`config.mk`:
```
export PLATFORM = ihp-sg13g2
export DESIGN_NAME = vga_fb_arbiter_flat
export DESIGN_NICKNAME = d
export VERILOG_FILES = /design/src/rtl/vga_pkg.sv /design/src/rtl/vga_fb_arbiter_if.sv /design/src/rtl/vga_wr_fifo.sv /design/src/rtl/vga_fb_arbiter.sv /design/src/flat_wrapper.sv
export SDC_FILE = /design/constraint.sdc
export NUM_CORES = 1
export LEC_CHECK = 0
export BUFFER_PORTS_ARGS = -buffer_cell sg13g2_buf_2
export CAP_MARGIN = 20
export CORE_ASPECT_RATIO = 0.6
export CORE_UTILIZATION = 57
export CTS_CLUSTER_SIZE = 4
export DETAILED_ROUTE_END_ITERATION = 12
export PLACE_DENSITY = 0.82
export SLEW_MARGIN = 10
export SYNTH_ARGS = -nofsm -noshare
export SYNTH_HDL_FRONTEND = slang
export SYNTH_SLANG_ARGS = --single-unit
```
`constraint.sdc`:
```
create_clock -name clk -period 1.3 [get_ports clk]
set_input_delay 0.065 -clock clk [delete_from_list [all_inputs] [get_ports clk]]
set_output_delay 0.065 -clock clk [all_outputs]
set_load 0.01 [all_outputs]
```
`src/rtl/vga_pkg.sv`:
```
// Shared framebuffer definitions for the VGA blocks.
//   FB_ADDR_W : framebuffer address width, {bank, row[6:0], col[6:0]}
//   FB_DATA_W : pixel width, RRGGBB in [5:0]
//   slot_t    : owner of the single RAM port for the coming cycle
package vga_pkg;
  localparam int FB_ADDR_W = 15;
  localparam int FB_DATA_W = 8;

  typedef enum logic [1:0] {
    SLOT_IDLE,
    SLOT_DISP,
    SLOT_HOST
  } slot_t;
endpackage

```
`src/rtl/vga_fb_arbiter_if.sv`:
```
// Bus bundle around the framebuffer arbiter.
//   disp_*     : scan-out read request / returned pixel
//   wr_*       : host pixel write, valid/ready handshake
//   ram_*      : single-port synchronous framebuffer RAM
//   fifo_level : host write buffer occupancy
//   disp_miss  : sticky flag, display read could not be issued
// slave modport is the arbiter side, master the surrounding system.
interface vga_fb_arbiter_if #(
  parameter int ADDR_W = 15,
  parameter int DATA_W = 8,
  parameter int LVL_W  = 3
);
  logic              disp_req;
  logic [ADDR_W-1:0] disp_addr;
  logic              disp_valid;
  logic [DATA_W-1:0] disp_data;
  logic              wr_valid;
  logic              wr_ready;
  logic [ADDR_W-1:0] wr_addr;
  logic [DATA_W-1:0] wr_data;
  logic              ram_en;
  logic              ram_we;
  logic [ADDR_W-1:0] ram_addr;
  logic [DATA_W-1:0] ram_wdata;
  logic [DATA_W-1:0] ram_rdata;
  logic [LVL_W-1:0]  fifo_level;
  logic              disp_miss;

  modport slave (
    input  disp_req, disp_addr, wr_valid, wr_addr, wr_data, ram_rdata,
    output disp_valid, disp_data, wr_ready, ram_en, ram_we, ram_addr,
           ram_wdata, fifo_level, disp_miss
  );

  modport master (
    output disp_req, disp_addr, wr_valid, wr_addr, wr_data, ram_rdata,
    input  disp_valid, disp_data, wr_ready, ram_en, ram_we, ram_addr,
           ram_wdata, fifo_level, disp_miss
  );
endinterface

```
`src/rtl/vga_wr_fifo.sv`:
```
// Host write buffer: plain synchronous FIFO, no read-before-write bypass.
//   clk/reset : rising edge, synchronous active-high reset
//   push/din  : enqueue (ignored when full)
//   pop/dout  : dequeue (ignored when empty); dout shows the head
//   full/empty/level : occupancy from registered state
module vga_wr_fifo
  import vga_pkg::*;
#(
  parameter  int DEPTH = 4,
  parameter  int WIDTH = FB_ADDR_W + FB_DATA_W,
  localparam int PTR_W = $clog2(DEPTH),
  localparam int LVL_W = PTR_W + 1
) (
  input  logic             clk,
  input  logic             reset,
  input  logic             push,
  input  logic [WIDTH-1:0] din,
  input  logic             pop,
  output logic [WIDTH-1:0] dout,
  output logic             full,
  output logic             empty,
  output logic [LVL_W-1:0] level
);
  logic [WIDTH-1:0] mem [DEPTH];
  logic [PTR_W-1:0] wptr, rptr;
  logic             do_push, do_pop;

  assign full    = (level == LVL_W'(DEPTH));
  assign empty   = (level == '0);
  assign do_push = push & ~full;
  assign do_pop  = pop & ~empty;
  assign dout    = mem[rptr];

  // pointers wrap modulo DEPTH (power of two)
  always_ff @(posedge clk) begin
    if (reset) begin
      wptr  <= '0;
      rptr  <= '0;
      level <= '0;
    end else begin
      if (do_push) wptr <= wptr + 1'b1;
      if (do_pop)  rptr <= rptr + 1'b1;
      case ({do_push, do_pop})
        2'b10:   level <= level + 1'b1;
        2'b01:   level <= level - 1'b1;
        default: ;
      endcase
    end
  end

  // storage is not reset; only the pointers define validity
  always_ff @(posedge clk) begin
    if (do_push) mem[wptr] <= din;
  end
endmodule

```
`src/rtl/vga_fb_arbiter.sv`:
```
// Framebuffer port arbiter: scan-out reads have absolute priority every
// cycle; host writes queue in vga_wr_fifo and drain on free cycles.
//   clk, reset : rising edge, synchronous active-high reset
//   bus        : vga_fb_arbiter_if.slave (display, host, RAM, status)
// Read latency is fixed: request sampled at edge N, RAM enabled in N+1,
// ram_rdata valid in N+2, registered disp_data/disp_valid in N+3.
module vga_fb_arbiter
  import vga_pkg::*;
#(
  parameter int ADDR_W     = FB_ADDR_W,
  parameter int DATA_W     = FB_DATA_W,
  parameter int FIFO_DEPTH = 4
) (
  input  logic            clk,
  input  logic            reset,
  vga_fb_arbiter_if.slave bus
);
  localparam int LVL_W  = $clog2(FIFO_DEPTH) + 1;
  localparam int STAGES = 1;

  slot_t             slot;
  logic [ADDR_W-1:0] ram_addr;
  logic [DATA_W-1:0] ram_wdata;
  logic [DATA_W-1:0] disp_data;
  logic [STAGES:0]   vld_pipe;
  logic              disp_miss;

  logic                     f_push, f_pop, f_full, f_empty;
  logic [ADDR_W+DATA_W-1:0] f_dout;
  logic [LVL_W-1:0]         f_level;

  // wr_ready comes from registered occupancy, so a pop at the same edge
  // does not open a slot for the beat offered alongside it
  assign f_push = bus.wr_valid & ~f_full;
  assign f_pop  = ~bus.disp_req & ~f_empty;

  vga_wr_fifo #(
    .DEPTH (FIFO_DEPTH),
    .WIDTH (ADDR_W + DATA_W)
  ) u_fifo (
    .clk   (clk),
    .reset (reset),
    .push  (f_push),
    .din   ({bus.wr_addr, bus.wr_data}),
    .pop   (f_pop),
    .dout  (f_dout),
    .full  (f_full),
    .empty (f_empty),
    .level (f_level)
  );

  always_ff @(posedge clk) begin
    if (reset) begin
      slot      <= SLOT_IDLE;
      ram_addr  <= '0;
      ram_wdata <= '0;
      disp_data <= '0;
      vld_pipe  <= '0;
      disp_miss <= 1'b0;
    end else begin
      if (bus.disp_req) begin
        slot     <= SLOT_DISP;
        ram_addr <= bus.disp_addr;
      end else if (!f_empty) begin
        slot                  <= SLOT_HOST;
        {ram_addr, ram_wdata} <= f_dout;
      end else begin
        slot <= SLOT_IDLE;  // address/data hold their last values
      end
      // [0]: ram_rdata valid this cycle, [STAGES]: disp_data valid
      vld_pipe <= {vld_pipe[STAGES-1:0], slot == SLOT_DISP};
      if (vld_pipe[0]) disp_data <= bus.ram_rdata;
      // a display request losing the port would be a priority bug
      if (bus.disp_req && f_pop) disp_miss <= 1'b1;
    end
  end

  assign bus.ram_en     = (slot != SLOT_IDLE);
  assign bus.ram_we     = (slot == SLOT_HOST);
  assign bus.ram_addr   = ram_addr;
  assign bus.ram_wdata  = ram_wdata;
  assign bus.disp_valid = vld_pipe[STAGES];
  assign bus.disp_data  = disp_data;
  assign bus.wr_ready   = ~f_full;
  assign bus.fifo_level = f_level;
  assign bus.disp_miss  = disp_miss;
endmodule
```
`src/flat_wrapper.sv`:
```
// flat-port wrapper written by rule: the top's interface ports become plain ports
module vga_fb_arbiter_flat import vga_pkg::*;
#(
  parameter int ADDR_W     = FB_ADDR_W,
  parameter int DATA_W     = FB_DATA_W,
  parameter int FIFO_DEPTH = 4
)
  (clk, reset, bus_disp_req, bus_disp_addr, bus_wr_valid, bus_wr_addr, bus_wr_data, bus_ram_rdata, bus_disp_valid, bus_disp_data, bus_wr_ready, bus_ram_en, bus_ram_we, bus_ram_addr, bus_ram_wdata, bus_fifo_level, bus_disp_miss);
  vga_fb_arbiter_if #(.ADDR_W(ADDR_W), .DATA_W(DATA_W)) bus_i ();
  input  logic clk;
  input  logic reset;
  input wire logic [$bits(bus_i.disp_req)-1:0] bus_disp_req;
  input wire logic [$bits(bus_i.disp_addr)-1:0] bus_disp_addr;
  input wire logic [$bits(bus_i.wr_valid)-1:0] bus_wr_valid;
  input wire logic [$bits(bus_i.wr_addr)-1:0] bus_wr_addr;
  input wire logic [$bits(bus_i.wr_data)-1:0] bus_wr_data;
  input wire logic [$bits(bus_i.ram_rdata)-1:0] bus_ram_rdata;
  output wire logic [$bits(bus_i.disp_valid)-1:0] bus_disp_valid;
  output wire logic [$bits(bus_i.disp_data)-1:0] bus_disp_data;
  output wire logic [$bits(bus_i.wr_ready)-1:0] bus_wr_ready;
  output wire logic [$bits(bus_i.ram_en)-1:0] bus_ram_en;
  output wire logic [$bits(bus_i.ram_we)-1:0] bus_ram_we;
  output wire logic [$bits(bus_i.ram_addr)-1:0] bus_ram_addr;
  output wire logic [$bits(bus_i.ram_wdata)-1:0] bus_ram_wdata;
  output wire logic [$bits(bus_i.fifo_level)-1:0] bus_fifo_level;
  output wire logic [$bits(bus_i.disp_miss)-1:0] bus_disp_miss;
  assign bus_i.disp_req = bus_disp_req;
  assign bus_i.disp_addr = bus_disp_addr;
  assign bus_i.wr_valid = bus_wr_valid;
  assign bus_i.wr_addr = bus_wr_addr;
  assign bus_i.wr_data = bus_wr_data;
  assign bus_i.ram_rdata = bus_ram_rdata;
  assign bus_disp_valid = bus_i.disp_valid;
  assign bus_disp_data = bus_i.disp_data;
  assign bus_wr_ready = bus_i.wr_ready;
  assign bus_ram_en = bus_i.ram_en;
  assign bus_ram_we = bus_i.ram_we;
  assign bus_ram_addr = bus_i.ram_addr;
  assign bus_ram_wdata = bus_i.ram_wdata;
  assign bus_fifo_level = bus_i.fifo_level;
  assign bus_disp_miss = bus_i.disp_miss;
  vga_fb_arbiter #(.ADDR_W(ADDR_W), .DATA_W(DATA_W), .FIFO_DEPTH(FIFO_DEPTH)) u_core (.clk(clk), .reset(reset), .bus(bus_i));
endmodule
```
* Word-level counts from Yosys, hierarchy flattened
Memory sizes are Yosys's and may differ from the RTL's. A register that Yosys moved wholly into a read port is not among the register bits. Cells that the tools add are included.
Operators by class: mux-type cells 9, reduce and logical (&&, ||, !) cells 6, $add $sub $neg 4, bitwise logic cells 7, equality and inequality tests 6
Operators with widths (number):
- $mux W15 | 2
- $mux W2 | 3
- $pmux W3 S2 | 1
- $add A2 B1 Y2 const B | 2
- $and A1 B1 Y1 | 4
- $eq A2 B1 Y1 const B | 2
- $eq A2 B2 Y1 const B | 2
- $reduce_bool A2 Y1 | 2
- $add A3 B1 Y3 const B | 1
- $eq A3 B3 Y1 const B | 1
- $logic_not A3 Y1 | 1
- $mux W1 | 3
- $not A1 Y1 | 3
- $sub A3 B1 Y3 const B | 1
- $ne A2 B2 Y1 const B | 1
- $reduce_and A2 Y1 | 1
- $reduce_or A2 Y1 | 1
- $logic_and A1 B1 Y1 | 1
Storage, ports and cells: output and inout port bits 39, bits in registers 43, bits in writable memories 92, memories kept 1, input bits 50, word-level logic and storage cells 43
Memories:
- u_core.u_fifo.mem | depth 4, bits a word 23, read ports 1, clocked after memory_dff 1, wr ports 1, RTL line vga_wr_fifo.sv:24 | logic [WIDTH-1:0] mem [DEPTH];

* Longest topological paths before layout
depth in word-level cells 6, mapped depth 7, depth with buffers taken out 4

* Hierarchy
From an unflattened synthesis, not the netlist that was laid out.
Unflattened totals: cell total of the unflattened synthesis 446, area, all modules 11430.7 µm²
Modules (own cells, without submodules):
- vga_wr_fifo | sequential area each 4947.9 µm², area an instance 8244.6 µm², cells each 277, instances 1
- vga_fb_arbiter | sequential area each 1714.6 µm², area an instance 3186.1 µm², cells each 169, instances 1

* Least setup slack after synthesis
OpenSTA, ideal clock, no wires.
path type reg-to-reg, start reg u_core.u_fifo.level[0], end mem u_core.u_fifo.mem[3][10] (netlist bit), slack 0.237 ns, library setup time 0.122 ns, arrival time 0.941 ns, path buffers 3, stages on the path, launching flop included 8, clock period less this slack 1.063 ns, data required time 1.178 ns, path through dfrbpq_1 buf_8 nor2_2 a21oi_2 and3_1 buf_8 buf_8 mux2_1
Between the ends: cells in the longest elaborated chain, start to end 6
Ends and longest elaborated chain:
- from (decl) | RTL line vga_wr_fifo.sv:22 | output logic [LVL_W-1:0] level
- from (signal assigned) | RTL line vga_wr_fifo.sv:44 | 2'b10: level <= level + 1'b1;
- from (signal assigned) | RTL line vga_wr_fifo.sv:45 | 2'b01: level <= level - 1'b1;
- $eq A3 B3 Y1 (*) | RTL line vga_wr_fifo.sv:28 | assign full = (level == LVL_W'(DEPTH));
- $not A1 Y1 (*) | RTL line vga_wr_fifo.sv:30, vga_fb_arbiter.sv:34
- $and A1 B1 Y1 | RTL line vga_fb_arbiter.sv:34 | assign f_push = bus.wr_valid & ~f_full;
- $and A1 B1 Y1 (*) | RTL line vga_wr_fifo.sv:30 | assign do_push = push & ~full;
- $mux W1 (*) | RTL line vga_wr_fifo.sv:53 | if (do_push) mem[wptr] <= din;
- $mux W1 (implied by the code) (*) | RTL line vga_wr_fifo.sv:53
- to (decl) | RTL line vga_wr_fifo.sv:24
Every way passes the cells marked *; elsewhere a longest branch is shown, timed or not.

* Worst setup path in the final report
start reg u_core.u_fifo.level[0], end mem u_core.u_fifo.mem[2][12] (netlist bit)
Same word-level chain as after synthesis.

==> run summary <==
The count of non-filler cells in the finished layout came out at around 810. After global routing the overflow that remains totals 0. The cell sitting at the root of the clock tree is a buf_8. The final core area utilization is 0.793. The via count of the first global-routing pass is 4935.

In the final layout, the multi-input gates occupy 4120 sq um. The most used flip-flop cell after synthesis is dfrbpq_1. The number of buffers added by the clock tree synthesis step is 49. For this run, the register share of the synthesized area comes to 0.586.

Pin placement for this block handled 89 I/O pins. The final instance area is around 15000 sq um. The cell area after placement came out at approximately 13000 sq um. The antenna diode count came out at 0. After the last flow step, the layout net total stands at between 800 and 900. The number of search-and-repair iterations in the first detailed-routing pass is 4.

The cell count of the worst reg-to-reg path is 7. The path category of the worst min-delay check is input pin to flip-flop. The number of clock sinks came out at roughly 140. On the final layout, the worst clock skew is between 0.004 and 0.005 ns.

The tap cell count came out at 0. The horizontal die dimension is 217 um. The critical setup path kind is flip-flop to flip-flop. The highest achievable clock rate came out at 0.831 GHz. The number of max-slew violations in the final report came out at 0. The type of element launching the critical path is a flip-flop. Ranked by instance count, the synthesized netlist is headed by dfrbpq_1, mux2_1, nand2_1.

The number of cells after detailed placement is 719. The total power per unit cell area is 957 nW/um^2. The number of max-fanout violations in the final report came out at 1. The worst endpoint required time is 1.54 ns. The final number of setup-violating endpoints is 0. The length of routed Metal3 wiring came out at 10.4 mm. The share of the clock period used by the worst path came out at 0.926. The sum of routed wire segments on Metal2 is around 13 mm.

The number of distinct library cell variants in the gate-level netlist after synthesis came out at 33. The cell depth of the worst hold path came out at 4. The design draws 14.6 mW. Synthesis handed over a netlist of 480 instances. The effective utilization at floorplan is 0.591. The clock transition time at the flip-flop clock pins of the worst setup and hold paths is 0.02 ns. Of all nets on the critical path, the largest fanout is 8. The number of cell rows is 28. The final critical delay including setup and external delays is 1.20 ns.

The worst-case clock buffer depth came out at 3. The total vias in the final route is 4584. The growth of design area from synthesis to finish is 34.2%. Entering global routing, the biggest net connects 17 pins. The fraction of final layout cells sized beyond drive strength 1 is 0.203. STA classifies the critical path endpoint as a flip-flop. In this run the mean area of a mapped cell was 23.7 sq um. The first-pass GRT wire length is 36.6 mm. The final reports fail on fanout limit. The wire length per cell is around 29 um.

The number of filler instances in the final layout is around 680. The proportion of netlist area held by the largest area contributor is 0.586. The floorplan step defined a die boundary enclosing 31400 sq um.

By area the synthesized netlist is led by dfrbpq_1, mux2_1, mux4_1, nand2_1, buf_8. The vertical die dimension came out at 144 um. Setup repair after global routing left no endpoint under its margin.

TritonCTS built the clock tree. IR analysis of the VDD net gives a maximum drop of 11.3 mV. The synthesized design contains 136 register bits. After detailed routing, the Metal4 layer carries 719 um of wire. The arrival time reported for the critical path endpoint is approximately 1.4 ns.

The total area inside the core boundary comes to 19300 sq um. The number of input and output port buffers inserted is 87. The later-pin clock latency in the skew report is 0.36 ns.

The total number of yosys warnings is 1. For this run, the total global-route usage over all layers was measured as 0.102. The final RePlAce weighted congestion came out at 0.512.

The total leakage power came out at 389 nW. The largest total area in the synthesized netlist belongs to dfrbpq_1. The detailed-route wire length came out at about 24 mm. The flow ran to the end, but the final reports show violations. Max-cap violations in this run came to 0. The hold violation total from the final report is 0.

In this run the remaining antenna-violating nets after routing total 0. The iteration-0 DRC count of the detailed router came out at slightly below 300. The half-perimeter wire length of the detailed placement result came out at 16.5 mm.

By instance count, the leading cell after synthesis is dfrbpq_1. The number of antenna violations at the first check in global routing is 0. The number of remaining DRC errors came out at 0. Across the whole layout, storage elements account for about 6700 sq um. The number of H-tree levels is 5. Summing every instance area after synthesis gives 11400 sq um. The worst pin sits at a relative slew slack of 0.885. The worst-margin pin slew is 0.289 ns. Dividing the detail-routed via count by the number of cells gives 5.63. The worst hold margin came out at approximately 0.029 ns.
==> worst max-delay path: stages, from the launching register on <==
cell      delay [ns]
dfrbpq_1        0.20
nor2_2          0.06
a21oi_2         0.09
buf_1           0.14
nand3b_1        0.14
buf_8           0.12
buf_2           0.16
mux2_1          0.17
==> cell families after synthesis <==
logic type / after synthesis / share of synthesized area
multiplexers: 131 / 0.223
AO/OA/AOI/OAI: 37 / 0.0323
buffers and inverters: 40 / 0.0509
other: 2 / 0.00128
AND/OR/NAND/NOR: 129 / 0.101
XOR/XNOR: 5 / 0.00638
flip-flops: 136 / 0.586
==> worst paths after layout <==
path,start,endpoint,slack (ns)
setup / recovery,u_core.u_fifo.level[0],u_core.u_fifo.mem[2][12],0.1
hold / removal,bus_disp_addr[11],u_core.bus.ram_addr[11],0.03
setup reg to reg,u_core.u_fifo.level[0],u_core.u_fifo.mem[2][12],0.1
hold reg to reg,u_core.slot[1],u_core.vld_pipe[0],0.27
==> registers in the layout (all words and copies together) (netlist names), named ones only <==
| signal | count |
|---|---|
| u_core.bus.ram_addr | 15 |
| u_core.bus.disp_data | 8 |
| u_core.u_fifo.level | 3 |
| u_core.u_fifo.mem | 92 |
| u_core.u_fifo.rptr | 2 |
| u_core.bus.ram_wdata | 8 |
| u_core.u_fifo.wptr | 2 |
| u_core.vld_pipe | 2 |
| u_core.slot | 2 |
==> area by class of cell <==
type                            instances  share of cell area
Multi-Input combinational cell        302               0.270
Sequential cell                       136               0.436
Clock inverter                          8             0.00285
Timing Repair Buffer                  179               0.126
Inverter                                3             0.00107
Tie cell                              137              0.0651
Clock buffer                           49              0.0985
==> power breakdown <==
group          switching (mW)  total, mW  internal [mW]
logic                   0.769       1.92           1.15
registers               0.424       7.48           7.06
clock network            1.56       5.22           3.66
total                    2.75       14.6           11.9
==> through the flow <==
step | setup slack (ns) | setup TNS (ns)
CTS | 0.0610 | 0
floorplan | 0.237 | 0
global route | 0.00894 | 0
global placement | 0.0185 | 0
detailed placement | -0.0703 | -1.62
finish | 0.0963 | 0
==> routing by layer <==
layer | track usage | share of wire | up-vias
Metal1 | - | - | 2334
Metal2 | 0.258 | 0.53 | 2128
Metal3 | 0.159 | 0.44 | 120
Metal4 | 0.00281 | 0.030 | 2
Metal5 | 0 | 0.00093 | -
==> cells in the final DEF (no fill, tap or decap), types with 2 or more instances in the layout <==
cell type / count
dfrbpq_1: 136
tiehi: 136
mux2_1: 123
buf_2: 96
nand2_1: 41
buf_8: 41
buf_1: 38
dlygate4sd3_1: 32
nor2_1: 24
a21oi_1: 19
nor3_1: 17
buf_16: 16
a22oi_1: 15
and3_1: 15
inv_1: 11
nand2b_1: 11
mux4_1: 8
nor2b_1: 5
xnor2_1: 5
buf_4: 5
nor2_2: 2
or2_1: 2
nand3b_1: 2
o21ai_1: 2
nand3_1: 2
==> repair_timing <==
| item | CTS | global route |
|---|---|---|
| setup endpoints to repair | 39 | 4 |
| endpoints found under the hold margin | 105 | 0 |
| resized for setup | 1 | 1 |
| setup buffers | 3 | 3 |
| hold buffers | 32 | 0 |
| pin swaps | 1 | 1 |
Note: power is estimated with default switching activity, not from simulation.
